<file path="src/rtl/ifid_queue.sv">
// Fetch-to-decode instruction queue: first-word fall-through FIFO of {pc, instr}
// pairs with redirect flush and a PC+8 link value alongside the head entry.
module ifid_queue #(
  parameter int DEPTH = 4,
  parameter int AW    = 2
) (
  input  logic          clk,
  input  logic          reset,
  input  logic          flush,
  input  logic          in_valid,
  input  logic [31:0]   in_pc,
  input  logic [31:0]   in_instr,
  output logic          in_ready,
  output logic          out_valid,
  output logic [31:0]   out_pc,
  output logic [31:0]   out_instr,
  output logic [31:0]   out_pc8,
  input  logic          out_ready,
  output logic [AW:0]   count
);

  localparam logic [AW:0] LP_DEPTH = (AW + 1)'(DEPTH);

  logic [63:0]   r_mem [DEPTH];
  logic [AW-1:0] r_rd_ptr;
  logic [AW-1:0] r_wr_ptr;
  logic [AW:0]   r_cnt;

  logic          w_full;
  logic          w_empty;
  logic          w_push;
  logic          w_pop;
  logic [63:0]   w_head;

  assign w_full  = (r_cnt == LP_DEPTH);
  assign w_empty = (r_cnt == '0);
  // in_ready depends on occupancy alone, so a full queue refuses a push even during a pop.
  assign w_push  = in_valid & ~w_full;
  assign w_pop   = out_ready & ~w_empty;
  assign w_head  = r_mem[r_rd_ptr];

  assign in_ready  = ~w_full;
  assign out_valid = ~w_empty;
  assign out_pc    = w_empty ? 32'h0 : w_head[63:32];
  assign out_instr = w_empty ? 32'h0 : w_head[31:0];
  assign out_pc8   = w_empty ? 32'h0 : (w_head[63:32] + 32'd8);
  assign count     = r_cnt;

  // Storage is not reset; entries are only observed once written.
  always_ff @(posedge clk) begin
    if (w_push && !reset && !flush) begin
      r_mem[r_wr_ptr] <= {in_pc, in_instr};
    end
  end

  always_ff @(posedge clk) begin
    if (reset || flush) begin
      r_rd_ptr <= '0;
      r_wr_ptr <= '0;
      r_cnt    <= '0;
    end else begin
      if (w_push) begin
        r_wr_ptr <= r_wr_ptr + 1'b1;
      end
      if (w_pop) begin
        r_rd_ptr <= r_rd_ptr + 1'b1;
      end
      if (w_push && !w_pop) begin
        r_cnt <= r_cnt + 1'b1;
      end else if (w_pop && !w_push) begin
        r_cnt <= r_cnt - 1'b1;
      end
    end
  end

endmodule
</file>
<file path="config.mk">
export PLATFORM = asap7
export DESIGN_NAME = ifid_queue
export DESIGN_NICKNAME = d
export VERILOG_FILES = /design/src/rtl/ifid_queue.sv
export SDC_FILE = /design/constraint.sdc
export NUM_CORES = 1
export LEC_CHECK = 0
export ABC_CLOCK_PERIOD_IN_PS = 627
export BUFFER_PORTS_ARGS = -buffer_cell BUFx2_ASAP7_75t_R
export CAP_MARGIN = 20
export CORE_MARGIN = 1
export CORE_UTILIZATION = 30
export CORNER = TC
export CTS_BUF_LIST = BUFx16f_ASAP7_75t_R
export CTS_CLUSTER_SIZE = 30
export DETAILED_ROUTE_END_ITERATION = 6
export GPL_TIMING_DRIVEN = 0
export REMOVE_ABC_BUFFERS = 1
export SYNTH_ARGS = -nofsm -noshare
export SYNTH_HDL_FRONTEND = slang
export SYNTH_SLANG_ARGS = --single-unit
export TNS_END_PERCENT = 10
</file>
<file path="constraint.sdc">
# times in ps, capacitances in fF
create_clock -name clk -period 627 [get_ports clk]
set_clock_uncertainty 10 [all_clocks]
set_input_delay 62.7 -clock clk [delete_from_list [all_inputs] [get_ports clk]]
set_output_delay 62.7 -clock clk [all_outputs]
set_load 5 [all_outputs]
</file>
# After elaboration in Yosys (flattened, before gate mapping)
# Memories as Yosys holds them, arrays and structs flattened. A register that Yosys moved wholly into a read port is not among the register bits.
# Index checks and enable logic that the tools add are counted.
# word_totals
n_memories	1
word_cells	34
rom_bits	0
reg_bits	7
latchBits	0
out_inout_bits	101
inputBits	69
ramBits	256
# memory_table
name	depth	word_bits	read_ports	rd_clocked_by_memory_dff	wr	line	source
r_mem	4	64	1	1	1	24	logic [63:0] r_mem [DEPTH];
# op_classes
div_mod_pow	0
add_sub_neg	5
bitwise	4
n_eq_ne	1
order_cmp	0
n_shift	0
mux	9
mul	0
reduce_logical	11
# op_table
cell	n
32-bit 2-to-1 mux	3
32-bit by 4-bit adder with 32-bit output, second input constant	1
3-bit 2-to-1 mux	2
2-bit by 1-bit adder with 2-bit output, second input constant	2
1-bit logical AND	4
1-bit logical NOT	4
2-bit 2-to-1 mux	2
3-bit by 1-bit adder with 3-bit output, second input constant	1
3-bit == test, second input constant	1
3-bit logical NOT	1
3-bit by 1-bit subtractor with 3-bit output, second input constant	1
1-bit AND	2
1-bit 2-to-1 mux	2
1-bit NOT	2
2-bit nonzero test	1
1-bit logical OR	1

# Longest topological paths before layout
# Gate-level depths: netlist of run 1.
# depth
depth_word	7
mapped_depth	10
depth_no_buf	7

# Worst setup path after synthesis of run 1
# No wires, ideal clock.
# synth_timing
path_type	register to output
startpoint	reg (tool-made name)
endpoint	out out_pc8[29]
slack_ps	205.1
n_path_buf	3
t_required_ps	554.3
stages_incl_launch_ff	11
arrival_ps	349.2
cell_sequence	DFFHQNx1 BUFx12f NAND2x1 OA211x2 OA222x2 BUFx3 AND3x4 BUFx4f AND3x1 AO21x1 AND3x1
# synth_lines
element	line	source
to (decl)	17	output logic [31:0] out_pc8,

==> metrics.txt, run 1 <==
WP data arrival=530 ps; status=finished clean; worst vdd ir=2.068 mV; Total Nets Final=1713; Synth top cells by count=AO21x1, NOR2x1, DFFHQNx1, NAND2x1, INVx1; worst slew pin tran=121.4 ps; top-count cell post-synth=AO21x1; Syn Inst Count=1498; Final ANT Viol Nets=0; vias in the first global route=11860; TNS Setup=0 ps; die width=roughly 27 um; Cell Pwr Density=between 6000 and 7000 nW/um^2; Max Slew Vio Count=0; synth unique cells=34; Initial Util=30.26%; CTS H-tree lvls=1; HPWL after DPL=2.861 mm; TritonCTS clock tree=built; Fin. Hold Viols=0; initial drt markers=234; CORE AREA=~600 sq um; syn avg cell area=0.1249 sq um; P_sw=0.3955 mW; Startpoint Class=flip-flop; gr busiest metal=M2; Top FF cell, synth=DFFHQNx1; drt pass-1 iters=3; Internal Power=1.028 mW; clock power share=~28%; final global-route overflow total=0; Root Driver=BUFx16f; R2R Path End=r_mem[2][33]; CP endpoint kind=output port; insertion delay to the later sink of the worst-skew pair=approximately 70 ps; Yosys top cell area share=41.30%; Bufs on Longest Clock Path=3; Sw Share=27.78%; max cap viols=0; FMAX=1658 MHz; register area share after synthesis=41.30%; final period utilization=between 90% and 100%; vias post-DR=12650; Diodes inserted=0; first-pass GRT wire length=6.157 mm; complex-gate fraction of the synthesized area=25.11%; Leak=211.6 nW; DRC=0; R2R cell count=10; Gate power share=23.5%; final worst hold slack=2.887 ps; Final setup viols=0; number of synthesized register bits=265; Synth-to-Final Area Change=15.30%; synth warn=1; post-synthesis adder-cell area fraction=0%; Rel. slew slack=62.06%; Fillers=approximately 2800; M2 Use GR=around 15%; largest net degree at the start of global routing=46; wire per inst=2.157 um; gr usage total=6.436%; Total Power=1.424 mW; Die ar.=about 730 sq um; post-CTS sizing=0; Mapped Area=187.1 sq um; Port Buffers=~170; reg2reg setup slack=177 ps; crit path max fanout=31; RSZ-0062 raised after global routing=false; via-per-instance ratio=between 6 and 7; Clk pin slew, worst setup/hold paths=a little under 20 ps; Tmin final=603.1 ps; IO Pins=170; worst hold path type=input port to flip-flop; top post-synthesis cells by area=DFFHQNx1, AO21x1, NOR2x1; largest family of logic cells by synthesized area=compound AO/OA/AOI/OAI gates; Die Ht=26.97 um; reg2reg start=count[0]; xor/xnor cell area share of the yosys netlist=0.9429%; CTS sink count=265; async set-reset flop share out of synthesis=0%; Crit Path Category=flip-flop to output port; Reg power frac=48.8%; M4 GRT Util=between 1.5 and 2%; final wirelength=~4.0 mm; dominant cell type by area after synthesis=DFFHQNx1; total CTS buffers=17; M3 Resource Use GR=12.37%; Final Util=34.89%; CP required=around 550 ps; WHS Path Cells=2; layout cell share with drive strength beyond 1=32.35%; Final Wtd Congestion=0.5516; Setup crit end=out_pc8[26]; # rows=a little over 90; synthesized-area fraction occupied by and/or/nand/nor cells=24.93%
-- flip-flops by register name, indices dropped and copies added, names as in the netlist, named ones only --
register and count:
r_rd_ptr 2, r_wr_ptr 2, count 3, r_mem 256
-- layer usage --
layer	wire length (um)	up-vias	part of all wire, %
M2	1739	6806	44
M5	138	0	3.5
M7	0	-	0
M4	314	94	7.9
M1	-	5233	-
M6	0	0	0
M3	1771	516	45
-- worst max-delay path: stages, from the launching register on --
cell and delay (ps):
DFFHQNx2 82, BUFx16f 35, INVx2 22, BUFx16f 26
OA211x2 36, OA222x2 54, AND3x4 49, AND2x4 28
AND4x1 39, OA222x2 36, BUFx2 27
-- per-stage QoR --
stage | worst slack, ps | cell area [sq um] | instances
finish | 23.93 | 215.7 | 1838
global route | 0.6176 | 215.7 | 1838
CTS | 13.62 | 214.9 | 1829
detailed placement | 74.23 | 206.8 | 1788
global placement | -999.3 | 195.6 | 1738
floorplan | -666.8 | 177.9 | 1385
-- logic make-up (layout without fill, tap and decap cells) --
family          count (synthesis)  in the layout
simple gates                  524            524
compound gates                465            465
flops                         265            265
buf+inv                       233            389
xor+xnor                       11             11
-- worst min path at each step --
stage	from	to	slack [ps]
global placement	r_rd_ptr[1]	r_rd_ptr[1]	59
CTS	in_instr[31]	r_mem[3][31]	0.09
floorplan	r_rd_ptr[1]	flip-flop	56
finish	in_instr[31]	r_mem[3][31]	3
global route	in_pc[15]	r_mem[3][47]	1
detailed placement	r_rd_ptr[1]	flip-flop	59
-- cell usage in the layout (no fill, tap or decap), types with 5 or more instances in the layout --
cell | synthesis | final
INVx1 | 119 | 119
BUFx3 | 6 | 8
OA21x2 | 36 | 36
AND3x1 | 22 | 22
NOR2x1 | 266 | 266
AND2x2 | 55 | 55
OAI21x1 | 14 | 14
OR2x2 | 26 | 26
OA222x2 | 5 | 5
INVx2 | 0 | 5
XNOR2x2 | 8 | 8
BUFx10 | 0 | 25
AO21x1 | 279 | 279
BUFx6f | 2 | 16
AND4x1 | 7 | 7
DFFHQNx1 | 265 | 263
BUFx2 | 99 | 180
NAND2x1 | 130 | 130
OA211x2 | 117 | 117
AO211x2 | 8 | 8
BUFx16f | 0 | 25
-- layout make-up --
class,count,area [sq um],area share [%]
multi-input combinational,1000,95.38,44.21
sequential,265,77.32,35.84
timing repair buffer,240,25.25,11.71
clock buffer,18,5.774,2.676
tap,184,5.365,2.487
inverter,120,5.307,2.460
clock inverter,11,1.341,0.6217
-- power by group through the flow --
stage,combinational [mW],sequential (mW),clock (mW)
final,0.334,0.695,0.395
after global routing,0.351,0.698,0.419
after CTS,0.336,0.696,0.403
after detailed placement,0.333,0.711,0
after global placement,0.333,0.710,0
after floorplan,0.280,0.706,0
-- what timing repair did --
item | in CTS | in global routing
pin swaps | 0 | 0
hold endpoints to repair | 37 | 0
endpoints found under the setup margin | 5 | 5
setup buffers | 1 | 9
hold buffers | 11 | 0
Power figures use the tool's default switching activity.
==> run 2, diff against run 1 <==
Settings changed: MAX_ROUTING_LAYER from default to M5.
==> metrics.txt, run 2 (same netlist as run 1, synthesis figures left out) <==
status=finished clean; WP data arrival=522 ps (-8 ps); IO Pins=170 (unchanged); Fillers=2805 (-0.18%); first-pass GRT wire length=6.155 mm (about the same); post-CTS sizing=0 (unchanged); cell mode on critical path=BUFx24; CTS sink count=265 (unchanged); worst slew pin tran=121.8 ps (+0.3613 ps); Synth-to-Final Area Change=15.39% (about the same); wire per inst=2.154 um (-0.11%); Initial Util=30.26% (unchanged); M2 Wirelength=1.752 mm (+0.75%); CP peak stage delay=69 ps (-13 ps); largest reg by FF count=r_mem; Final Wtd Congestion=0.6068 (+10%); Largest register FFs=256 (unchanged); total CTS buffers=17 (unchanged); via-per-instance ratio=6.803 (-1.1%); Total Power=1.424 mW (about the same); Leak=211.9 nW (+0.13%); Crit path max-delay family=simple AND/OR/NAND/NOR gates; initial drt markers=261 (+12%); die width=26.97 um (unchanged); largest net degree at the start of global routing=46 (unchanged); CORE AREA=618.4 sq um (unchanged); FF/Latch Area=77.32 sq um (unchanged); DRC=0 (unchanged); Total Nets Final=1715 (+0.12%); Final setup viols=0 (unchanged); Die Ht=26.97 um (unchanged); Worst path depth=11 (+1); cell breakdown of the critical path=BUFx6f > BUFx24 > BUFx24 > OR2x2 > OAI21x1 > AO21x1 > AND3x2 > AND2x4 > AND4x1 > OA222x2 > BUFx2; reg2reg start=count[0]; R2R cell count=10 (unchanged); Bufs on Longest Clock Path=3 (unchanged); CTS H-tree lvls=1 (unchanged); most frequent cells in the layout=AO21x1, NOR2x1, DFFHQNx1, BUFx2, NAND2x1; Tmin final=595.0 ps (-8.092 ps); Startpoint Class=flip-flop; worst hold path type=input port to flip-flop; Port Buffers=169 (unchanged); drt pass-1 iters=4 (+1); leading cell type in the layout, fill and taps excluded=AO21x1; final worst hold slack=4.005 ps (+1.118 ps); # rows=92 (unchanged); R2R Path End=r_mem[2][33]; RSZ-0062 raised after global routing=false; max cap viols=0 (unchanged); Max Slew Vio Count=0 (unchanged); final global-route overflow total=0 (unchanged); worst vdd ir=2.072 mV (+0.17%); M3 routed WL=1.771 mm (unchanged); multi-input logic area=95.38 sq um (unchanged); Die ar.=727.5 sq um (unchanged); TritonCTS clock tree=built; CP required=554 ps (about the same); area post-placement=206.8 sq um (unchanged); Final Util=34.91% (about the same); CP bufs+invs=4 (unchanged); Rel. slew slack=61.95% (-0.11 points); Cell Count Post-Placement=1788 (unchanged); Setup crit end=out_pc8[26]; Crit Path Category=flip-flop to output port; Non-Filler Instances=1840 (+0.11%); Cell Pwr Density=6593 nW/um^2 (about the same); gr usage total=8.366% (+1.9 points); Clk pin slew, worst setup/hold paths=19 ps (about the same); vias post-DR=12520 (-1.0%); HPWL after DPL=2.861 mm (unchanged); FMAX=1681 MHz (+1.4%); final wirelength=3.964 mm (unchanged); DR WL M4=298 um (-5.1%); Diodes inserted=0 (unchanged); Fin. Hold Viols=0 (unchanged); Root Driver=BUFx16f; final period utilization=94.89% (-1.3 points); Slowest cell on crit path=DFFHQNx3; reg2reg setup slack=179 ps (+2 ps); layout cell share with drive strength beyond 1=32.43% (+0.082 points); Final ANT Viol Nets=0 (unchanged); CP endpoint kind=output port; insertion delay to the later sink of the worst-skew pair=71 ps (about the same); vias in the first global route=11840 (-0.17%); crit path max fanout=44 (+42%); design area=215.9 sq um (about the same)
run 2: layout make-up:
cell class                 instances  area share [%]
clock buffer                      18           2.674
clock inverter                    11          0.6213
inverter                         120           2.458
multi-input combinational       1000           44.18
sequential                       265           35.81
tap                              184           2.485
timing repair buffer             242           11.77
run 2: metal layers:
| metal | global-route usage, % | vias up | part of all wire [%] |
|---|---|---|---|
| M4 | 2.014 | 97 | 7.5 |
| M1 | - | 5237 | - |
| M7 | - | - | 0 |
| M6 | - | 0 | 0 |
| M5 | 1.588 | 0 | 3.6 |
| M2 | 15.45 | 6716 | 44 |
| M3 | 12.36 | 468 | 45 |
run 2: how the worst min path moves through the flow:
stage	slack, ps	from	to	cells after the start
6_report	4	in_instr[9]	r_mem[3][9]	2
5_1_grt	0.9	in_pc[28]	r_mem[2][60]	2
4_1_cts	0.2	in_instr[9]	r_mem[0][9]	2
3_5_place_dp	59	r_rd_ptr[1]	flip-flop	2
3_3_place_gp	59	r_rd_ptr[1]	r_rd_ptr[1]	2
2_1_floorplan	56	r_rd_ptr[1]	flip-flop	2
run 2: per-stage QoR:
step / setup TNS [ps] / setup slack (ps)
2_1_floorplan: -68198 / -666.8
3_3_place_gp: -132412 / -999.6
3_5_place_dp: 0 / 73.95
4_1_cts: 0 / 13.33
5_1_grt: 0 / 16.84
6_report: 0 / 32.03
run 2: worst reg2reg max path: stages, from the launching register on:
cell,delay [ps]
DFFHQNx1,71
NAND2x1,29
OR2x2,28
AND2x2,32
AND4x1,82
BUFx10,51
BUFx10,34
BUFx10,30
BUFx10,36
NOR2x1,16
AO21x1,23
run 2: where the power goes:
group          switching (mW)  leakage, nW  total [mW]  internal, mW
clock network           0.188         10.2       0.395         0.206
registers              0.0628         59.0       0.695         0.632
logic                   0.144          143       0.334         0.190
run 2: timing repair:
| action | in CTS | in global routing |
|---|---|---|
| cloned | 0 | 0 |
| setup buffers | 1 | 10 |
| hold buffers | 12 | 0 |
| setup endpoints to repair | 5 | 5 |
| hold endpoints to repair | 40 | 0 |
==> run 3, diff against run 2 <==
Settings changed: CORE_ASPECT_RATIO from default to 2, SLEW_MARGIN from default to 20.
==> metrics.txt, run 3 (same netlist as run 1, synthesis figures left out) <==
final global-route overflow total=0 (unchanged); HPWL after DPL=2.980 mm (+4.2%); Root Driver=BUFx16f; vias post-DR=12640 (+0.97%); M4 GRT Util=1.784% (-0.23 points); WP data arrival=543 ps (+21 ps); M3 routed WL=1.988 mm (+12%); CORE AREA=617.9 sq um (about the same); largest net degree at the start of global routing=43 (-6.5%); final wirelength=4.010 mm (+1.2%); Final ANT Viol Nets=0 (unchanged); layout cell share with drive strength beyond 1=32.77% (+0.34 points); area post-placement=209.3 sq um (+1.2%); via-per-instance ratio=6.573 (-3.4%); M2 Use GR=13.65% (-1.8 points); CTS H-tree lvls=1 (unchanged); Startpoint Class=flip-flop; M3 Resource Use GR=13.94% (+1.6 points); Bufs on Longest Clock Path=3 (unchanged); RSZ-0062 raised after global routing=true; insertion delay to the later sink of the worst-skew pair=70 ps (about the same); Crit Path Category=flip-flop to output port; drt pass-1 iters=4 (unchanged); WHS Path Cells=2 (unchanged); DRC=0 (unchanged); TritonCTS clock tree=built; gr busiest metal=M3; initial drt markers=271 (+3.8%); status=finished clean; most frequent cells in the layout=AO21x1, NOR2x1, DFFHQNx1, BUFx2, NAND2x1; Cell Pwr Density=6379 nW/um^2 (-3.2%); Fin. Hold Viols=0 (unchanged); first-pass GRT wire length=6.174 mm (+0.31%); Leak=210.9 nW (-0.45%); Max Slew Vio Count=0 (unchanged); Synth-to-Final Area Change=16.08%; Final Util=35.15% (+0.23 points); final period utilization=98.20% (+3.3 points); reg2reg start=count[2]; M2 Wirelength=1.575 mm (-10%); Initial Util=30.28% (about the same); IO Pins=170 (unchanged); Die Ht=37.32 um (+38%); CP endpoint kind=output port; Setup crit end=out_pc8[30]; R2R cell count=9 (-1); worst slew pin tran=140.4 ps (+18.64 ps); vias in the first global route=12310 (+3.9%); Total Nets Final=1724 (+0.52%); reg2reg setup slack=140 ps (-39 ps); gr usage total=8.421% (+0.055 points); largest reg by FF count=r_mem; Final setup viols=0 (unchanged); CTS sink count=265 (unchanged); Die ar.=733.6 sq um (+0.84%); leading cell type in the layout, fill and taps excluded=AO21x1; # rows=130 (+41%); DR WL M4=313 um (+5.0%); Port Buffers=169 (unchanged); worst vdd ir=1.848 mV (-11%); Final Wtd Congestion=0.6025 (-0.71%); max cap viols=0 (unchanged); crit path max fanout=33 (-25%); Rel. slew slack=56.12% (-5.8 points); wire per inst=2.085 um (-3.2%); total CTS buffers=15 (-2); Clk pin slew, worst setup/hold paths=22 ps (+3 ps); Tmin final=615.7 ps (+20.72 ps); R2R Path End=count[1]; CP required=554 ps (about the same); worst hold path type=input port to flip-flop; Largest register FFs=256 (unchanged); design area=217.2 sq um (+0.59%); Diodes inserted=0 (unchanged); die width=19.66 um (-27%); FMAX=1624 MHz (-3.4%)
run 3: cell types whose count changed in the layout (fill, tap and decap cells not counted), sizes merged:
cell	before	now
BUF	260	269
CKINVDC	2	0
run 3: area by class of cell:
| type | instances | area (sq um) |
|---|---|---|
| Clock inverter | 9 | 0.5978 |
| Timing Repair Buffer | 253 | 25.59 |
| Inverter | 120 | 5.409 |
| Clock buffer | 16 | 5.132 |
| Fill cell | 2883 | 400.7 |
| Multi-Input combinational cell | 1000 | 95.54 |
| Tap cell | 260 | 7.582 |
| Sequential cell | 265 | 77.33 |
run 3: repair_timing:
| item | CTS | global route |
|---|---|---|
| setup buffers | 4 | 8 |
| endpoints found under the hold margin | 15 | 0 |
| resized for setup | 4 | 5 |
| hold buffers | 7 | 0 |
| setup endpoints to repair | 20 | 12 |
| pin swaps | 1 | 3 |
| cloned | 0 | 1 |
run 3: metrics by stage:
stage | total power [mW] | std cells | TNS, ps | hold slack, ps | setup WS (ps)
CTS | 1.396 | 1914 | 0 | 0.1017 | 1.508
finish | 1.386 | 1923 | 0 | 4.513 | 11.31
detailed placement | 1.044 | 1878 | 0 | 59.32 | 33.87
global route | 1.430 | 1923 | -8.833 | 1.322 | -3.788
floorplan | 0.9863 | 1385 | -68198 | 56.15 | -666.8
global placement | 1.043 | 1814 | -134210 | 58.28 | -1041
run 3: how the worst min path moves through the flow:
stage,start,end
after floorplan,r_rd_ptr[1],flip-flop
after global placement,r_rd_ptr[1],r_rd_ptr[1]
after detailed placement,r_rd_ptr[1],flip-flop
after CTS,in_pc[13],r_mem[2][45]
after global routing,in_pc[24],r_mem[0][56]
final,in_instr[7],r_mem[0][7]
run 3: power breakdown:
part           total [mW]  switching (mW)  internal [mW]
Sequential          0.694          0.0633          0.631
Combinational       0.335           0.145          0.190
Clock               0.356           0.175          0.181
run 3: routing by layer:
layer	up-vias	share of wire [%]
M7	-	0
M6	0	0
M5	0	3.3
M4	87	7.8
M3	475	50
M2	6824	39
M1	5253	-
run 3: worst max-delay path, cell delays in order, from the launching register on:
cell	delay, ps
DFFHQNx3	83
BUFx16f	33
BUFx16f	35
BUFx12f	30
OR2x2	31
OAI21x1	8
AO21x1	45
AND5x1	54
AND3x2	43
AO21x1	22
OA211x2	26
BUFx2	27
